`config.mk`:
```
export PLATFORM = asap7
export DESIGN_NAME = tomasulo_exe_mpy_pipe
export DESIGN_NICKNAME = d
export VERILOG_FILES = /design/src/rtl/tomasulo_pkg.sv /design/src/rtl/tomasulo_mpy_cq.sv /design/src/rtl/tomasulo_exe_mpy_pipe.sv
export SDC_FILE = /design/constraint.sdc
export NUM_CORES = 2
export LEC_CHECK = 0
export BUFFER_PORTS_ARGS = -buffer_cell BUFx2_ASAP7_75t_R
export CORE_ASPECT_RATIO = 1.75
export CORE_UTILIZATION = 60
export CORNER = TC
export CTS_CLUSTER_SIZE = 40
export DETAILED_ROUTE_END_ITERATION = 10
export PLACE_DENSITY = 0.79
export SLEW_MARGIN = 20
export SYNTH_ARGS = -nofsm -noshare
export SYNTH_HDL_FRONTEND = slang
export SYNTH_SLANG_ARGS = --single-unit
```
`constraint.sdc`:
```
# times in ps, capacitances in fF
create_clock -name clk -period 1690 [get_ports clk]
set_clock_uncertainty 20 [all_clocks]
set_input_delay 169 -clock clk [delete_from_list [all_inputs] [get_ports clk]]
set_output_delay 169 -clock clk [all_outputs]
set_load 2 [all_outputs]
```
`src/rtl/tomasulo_pkg.sv`:
```
// Shared Tomasulo types: issue/CDB payloads and the multiplier op descriptor.
// Every execution unit and the ROB agree on these widths.
package tomasulo_pkg;

  localparam int XLEN    = 32;
  localparam int MPY_LAT = 4;

  typedef logic [4:0] reg_t;
  typedef logic [3:0] tag_t;
  typedef logic [4:0] robid_t;

  typedef struct packed {
    logic [1:0][XLEN-1:0] rdata;
    reg_t                 wa;
    tag_t                 tag;
    robid_t               robid;
  } issue_t;

  typedef struct packed {
    logic            vld;
    logic [XLEN-1:0] wdata;
    reg_t            wa;
    tag_t            tag;
    robid_t          robid;
  } cdb_t;

  typedef struct packed {
    logic sgn;
    logic hi;
  } mpy_op_t;

endpackage

```
`src/rtl/tomasulo_mpy_cq.sv`:
```
// In-order completion queue for the multiplier; the registered head is the
// unit's CDB output and reads as all-zero whenever the queue is empty.
module tomasulo_mpy_cq
  import tomasulo_pkg::*;
#(
  parameter int Q = 4
) (
  input  logic clk,
  input  logic rst,
  input  logic flush,
  input  logic push,
  input  cdb_t push_data,
  input  logic pop,
  output cdb_t head
);

  localparam int AW = (Q > 1) ? $clog2(Q) : 1;
  localparam int CW = $clog2(Q + 1);
  localparam logic [AW-1:0] LAST = AW'(Q - 1);
  localparam logic [CW-1:0] QC   = CW'(Q);

  cdb_t          mem [Q];
  logic [AW-1:0] rd, wr, rd_n, wr_n;
  logic [CW-1:0] cnt, cnt_pop, cnt_n;
  cdb_t          head_n;

  function automatic logic [AW-1:0] nxt(input logic [AW-1:0] p);
    return (p == LAST) ? '0 : p + 1'b1;
  endfunction

  // A push into a queue that is empty after this cycle's pop bypasses
  // storage so the head is valid the very next cycle.
  always_comb begin
    cnt_pop = cnt - CW'(pop);
    cnt_n   = cnt_pop + CW'(push);
    rd_n    = pop ? nxt(rd) : rd;
    wr_n    = push ? nxt(wr) : wr;
    head_n  = '0;
    if (cnt_n != '0) head_n = (push && cnt_pop == '0) ? push_data : mem[rd_n];
  end

  always_ff @(posedge clk) begin
    if (rst || flush) begin
      rd   <= '0;
      wr   <= '0;
      cnt  <= '0;
      head <= '0;
    end else begin
      rd   <= rd_n;
      wr   <= wr_n;
      cnt  <= cnt_n;
      head <= head_n;
    end
  end

  always_ff @(posedge clk) begin
    if (push) mem[wr] <= push_data;
  end

  a_no_overflow: assert property (@(posedge clk) disable iff (rst || flush)
    !(push && cnt == QC));

endmodule

```
`src/rtl/tomasulo_exe_mpy_pipe.sv`:
```
// Fully pipelined W x W multiplier execution unit with credit-based issue
// back-pressure and an in-order result queue feeding the CDB.
module tomasulo_exe_mpy_pipe
  import tomasulo_pkg::*;
#(
  parameter int W   = XLEN,  // must not exceed XLEN
  parameter int LAT = MPY_LAT,
  parameter int Q   = 4
) (
  input  logic    clk,
  input  logic    rst,
  input  logic    iss_vld,
  input  issue_t  iss,
  input  mpy_op_t iss_op,
  output logic    iss_busy_r,
  input  logic    flush,
  output cdb_t    cdb_r,
  input  logic    cdb_gnt
);

  localparam int CW = $clog2(Q + 1);
  localparam logic [CW-1:0] QC = CW'(Q);

  logic           acc, gnt;
  logic [W-1:0]   opa, opb;
  logic [2*W-1:0] a_ext, b_ext, prod;
  cdb_t           stage_in;
  logic [LAT-1:0] sv;
  cdb_t           sp [LAT];
  logic [CW-1:0]  occ, occ_n;

  assign acc = iss_vld & ~iss_busy_r & ~flush;
  assign gnt = cdb_gnt & cdb_r.vld & ~flush;

  assign opa = iss.rdata[0][W-1:0];
  assign opb = iss.rdata[1][W-1:0];

  // Low 2W bits of the extended-operand product are exact for both signed
  // and unsigned interpretations.
  always_comb begin
    a_ext          = iss_op.sgn ? {{W{opa[W-1]}}, opa} : {{W{1'b0}}, opa};
    b_ext          = iss_op.sgn ? {{W{opb[W-1]}}, opb} : {{W{1'b0}}, opb};
    prod           = a_ext * b_ext;
    stage_in       = '0;
    stage_in.vld   = 1'b1;
    stage_in.wdata = XLEN'(iss_op.hi ? prod[2*W-1:W] : prod[W-1:0]);
    stage_in.wa    = iss.wa;
    stage_in.tag   = iss.tag;
    stage_in.robid = iss.robid;
  end

  always_ff @(posedge clk) begin
    if (rst || flush) sv <= '0;
    else              sv <= {sv[LAT-2:0], acc};
  end

  always_ff @(posedge clk) begin
    sp[0] <= stage_in;
    for (int i = 1; i < LAT; i++) sp[i] <= sp[i-1];
  end

  // Credits cover both in-flight stages and queued results, so the queue
  // can never be full when a result leaves the last stage.
  always_comb begin
    occ_n = occ;
    case ({acc, gnt})
      2'b10:   occ_n = occ + 1'b1;
      2'b01:   occ_n = occ - 1'b1;
      default: occ_n = occ;
    endcase
  end

  always_ff @(posedge clk) begin
    if (rst || flush) begin
      occ        <= '0;
      iss_busy_r <= 1'b0;
    end else begin
      occ        <= occ_n;
      iss_busy_r <= (occ_n >= QC);
    end
  end

  tomasulo_mpy_cq #(.Q(Q)) u_cq (
    .clk       (clk),
    .rst       (rst),
    .flush     (flush),
    .push      (sv[LAT-1]),
    .push_data (sp[LAT-1]),
    .pop       (gnt),
    .head      (cdb_r)
  );

  a_occ_bound: assert property (@(posedge clk) disable iff (rst) occ <= QC);

endmodule
```
==> results.sh <==
export IMPL_wl_um=19230
export IMPL_synth_xor_area_share_pct=12.99
export IMPL_drive_gt1_share_pct=36.18
export IMPL_boundaryPins=133
export IMPL_fmax_mhz=679.7
export IMPL_hold_violations=0
export IMPL_crit_top_cell="FAx1"
export IMPL_critPathKind="in2reg"
export IMPL_final_cell_mix="2,400 x INVx1, 1,297 x AND2x2, 1,215 x FAx1, 491 x XNOR2x2, 429 x DFFHQNx1"
export IMPL_drtIter0Drc=1509
export IMPL_area_delta_synth_final_pct=1.299
export IMPL_cp_top_family="adder cells"
export IMPL_cts_tree="done"
export IMPL_floorplan_initialDensity_pct=60.50
export IMPL_die_x_um=31.02
export IMPL_clock_path_buffers=3
export IMPL_max_stage_delay_ps=193
export IMPL_place_hpwl_um=16220
export IMPL_fp_row_count=187
export IMPL_grt_pass1_vias=57350
export IMPL_hold_path_class="reg2reg"
export IMPL_final_max_slew_violation_count=0
export IMPL_die_area_um2=1637
export IMPL_root_buffer="BUFx16f"
export IMPL_grt_overflow=0
export IMPL_worstSkewPairLatency_ps=83
export IMPL_synth_ff_type="DFFHQNx1"
export IMPL_synthCells=7877
export IMPL_nets=9011
export IMPL_endpoint_kind="flop"
export IMPL_synthTopCellsByArea="FAx1 28%, DFFHQNx1 14%, AND2x2 13%"
export IMPL_diodes=0
export IMPL_num_vias=56670
export IMPL_synth_simple_area_share_pct=18.99
export IMPL_clkSinkCount=429
export IMPL_fillers=7381
export IMPL_synth_top_area_cell="FAx1"
export IMPL_clk_pin_slew_worst_paths_ps=21
export IMPL_cts_buffers_inserted=18
export IMPL_setup_violations=0
export IMPL_cp_slowest_cell="FAx1"
export IMPL_first_pass_iters=7
export IMPL_fp_dieH_um=52.78
export IMPL_wl_m2_um=4839
export IMPL_synth_distinct_cells=44
export IMPL_routedWlPerCell_um=2.348
export IMPL_synth_compound_area_share_pct=7.701
export IMPL_synth_top_area_share_pct=28.05
export IMPL_status="complete, no violations"
export IMPL_grt_max_degree=83
export IMPL_cts_setup_buffers=0
export IMPL_vias_per_cell=6.918
export IMPL_rsz0062_at_grt="no"
export IMPL_drc=0
export IMPL_slew_headroom_pct=19.70
export IMPL_path_max_fanout=21
export IMPL_period_needed_ps=1471
export IMPL_tns_ps=0
export IMPL_htree_levels=1
export IMPL_tightest_slew_ps=257.0
export IMPL_cp_num_buf_inv=5
export IMPL_cp_arrival_ps=1512
export IMPL_grt_usage_pct=14.45
export IMPL_ctsResizeCount=0
export IMPL_core_um2=1461
export IMPL_ys_ff_latch=429
export IMPL_place_gp_congestion=0.6803
export IMPL_hold_buffers=0
export IMPL_synthesis_nets=9177
export IMPL_maxCapViolCount=0
export IMPL_synth_seq_area_share_pct=14.15
export IMPL_grt_pass1_wl_um=30050
export IMPL_m4_length_um=2104
export IMPL_synth_comb_area_leader="adder cells"
export IMPL_synth_warnings=1
export IMPL_drtAntennaViolNets=0
export IMPL_syn_area_per_cell_um2=0.1122
export IMPL_syn_cell_area_um2=884.2
export IMPL_io_buffers=132
export IMPL_final_common_cell="INVx1"
export IMPL_synthAdderAreaFrac_pct=31.12
export IMPL_ys_async_sr_fraction_pct=0
export IMPL_finalCritPeriodShare_pct=87.06
export IMPL_m3_length_um=11180
export IMPL_worstPathRequired_ps=1731
export IMPL_setup_worst_path_start_class="primary input"
==> layer usage <==
metal / vias to the layer above / global-route usage, % / part of all wire [%]
M1: 19260 / - / -
M2: 33000 / 26.74 / 25
M3: 3868 / 35.22 / 58
M4: 528 / 2.231 / 11
M5: 8 / 5.185 / 5.7
M6: 0 / 0 / 0
M7: - / 0 / 0
==> cell usage after synthesis (all sizes together) (5+ instances only) <==
cell	instances
INV	2405
OAI21	72
NOR2	87
AOI21	157
OA211	109
BUF	377
AND3	82
OR2	110
AO22	7
OR3	60
NAND2	250
OA21	131
XOR2	203
OR4	7
AO21	125
XNOR2	511
DFFHQN	429
FA	1215
MAJ	207
AND2	1301
AO32	5
==> sequential cells by signal (all words and copies together), names as in the netlist <==
register and count:
sp 184, occ 2, u_cq.wr 2, u_cq.head 47, u_cq.rd 2, sv 4, u_cq.mem 184, iss_busy_r 1
u_cq.cnt 3
==> worst reg2reg max path: stages, from the launching register on <==
cell and delay [ps]:
DFFHQNx1 55, OR3x1 59, XNOR2x2 42, BUFx3 19, BUFx16f 23, BUFx16f 46, BUFx3 104, OR2x2 66
OAI21x1 12, AO21x1 27, OA211x2 32
==> logic make-up (layout without fill, tap and decap cells) <==
family / count (synthesis) / in the layout
xor gates and xnor gates: 714 / 714
buffers and inverters: 2782 / 2628
adders and majority gates: 1422 / 1422
and+or+nand+nor: 1907 / 1907
AOI/OAI and AO/OA: 623 / 623
DFF: 429 / 429
==> cell type report <==
| type | count | area, µm² | area share, % |
|---|---|---|---|
| well taps | 468 | 13.65 | 1.524 |
| clock buffers | 25 | 9.010 | 1.006 |
| repair buffers | 191 | 15.83 | 1.768 |
| clock inverters | 7 | 0.8165 | 0.09116 |
| flip-flops and latches | 429 | 125.1 | 13.97 |
| multi-input cells | 4666 | 626.0 | 69.89 |
| inverters | 2405 | 105.3 | 11.75 |
==> per-stage QoR <==
step                utilization, %  worst slack [ps]  cells  instance area [µm²]  hold slack (ps)
finish                       61.29             218.7   8191                895.7            16.18
global route                 61.29             186.2   8191                895.7            17.17
CTS                          61.21             245.0   8188                894.6            16.02
detailed placement           60.54             157.1   8156                884.8            22.67
global placement             60.54             161.1   8156                884.8            22.50
floorplan                        -             142.1   7877                884.2            22.40
==> worst paths after layout <==
kind         slack [ps]  cells after the start             to          start
max                 219                     30      sp[0][45]      iss_op[1]
min                  16                      1      sp[3][43]      sp[2][43]
max reg2reg        1178                     10  u_cq.head[13]  u_cq.head[46]
min reg2reg          16                      1      sp[3][43]      sp[2][43]
Power is not shown: default switching activity piles up to over one toggle a cycle in this logic, so the estimate is an artifact.
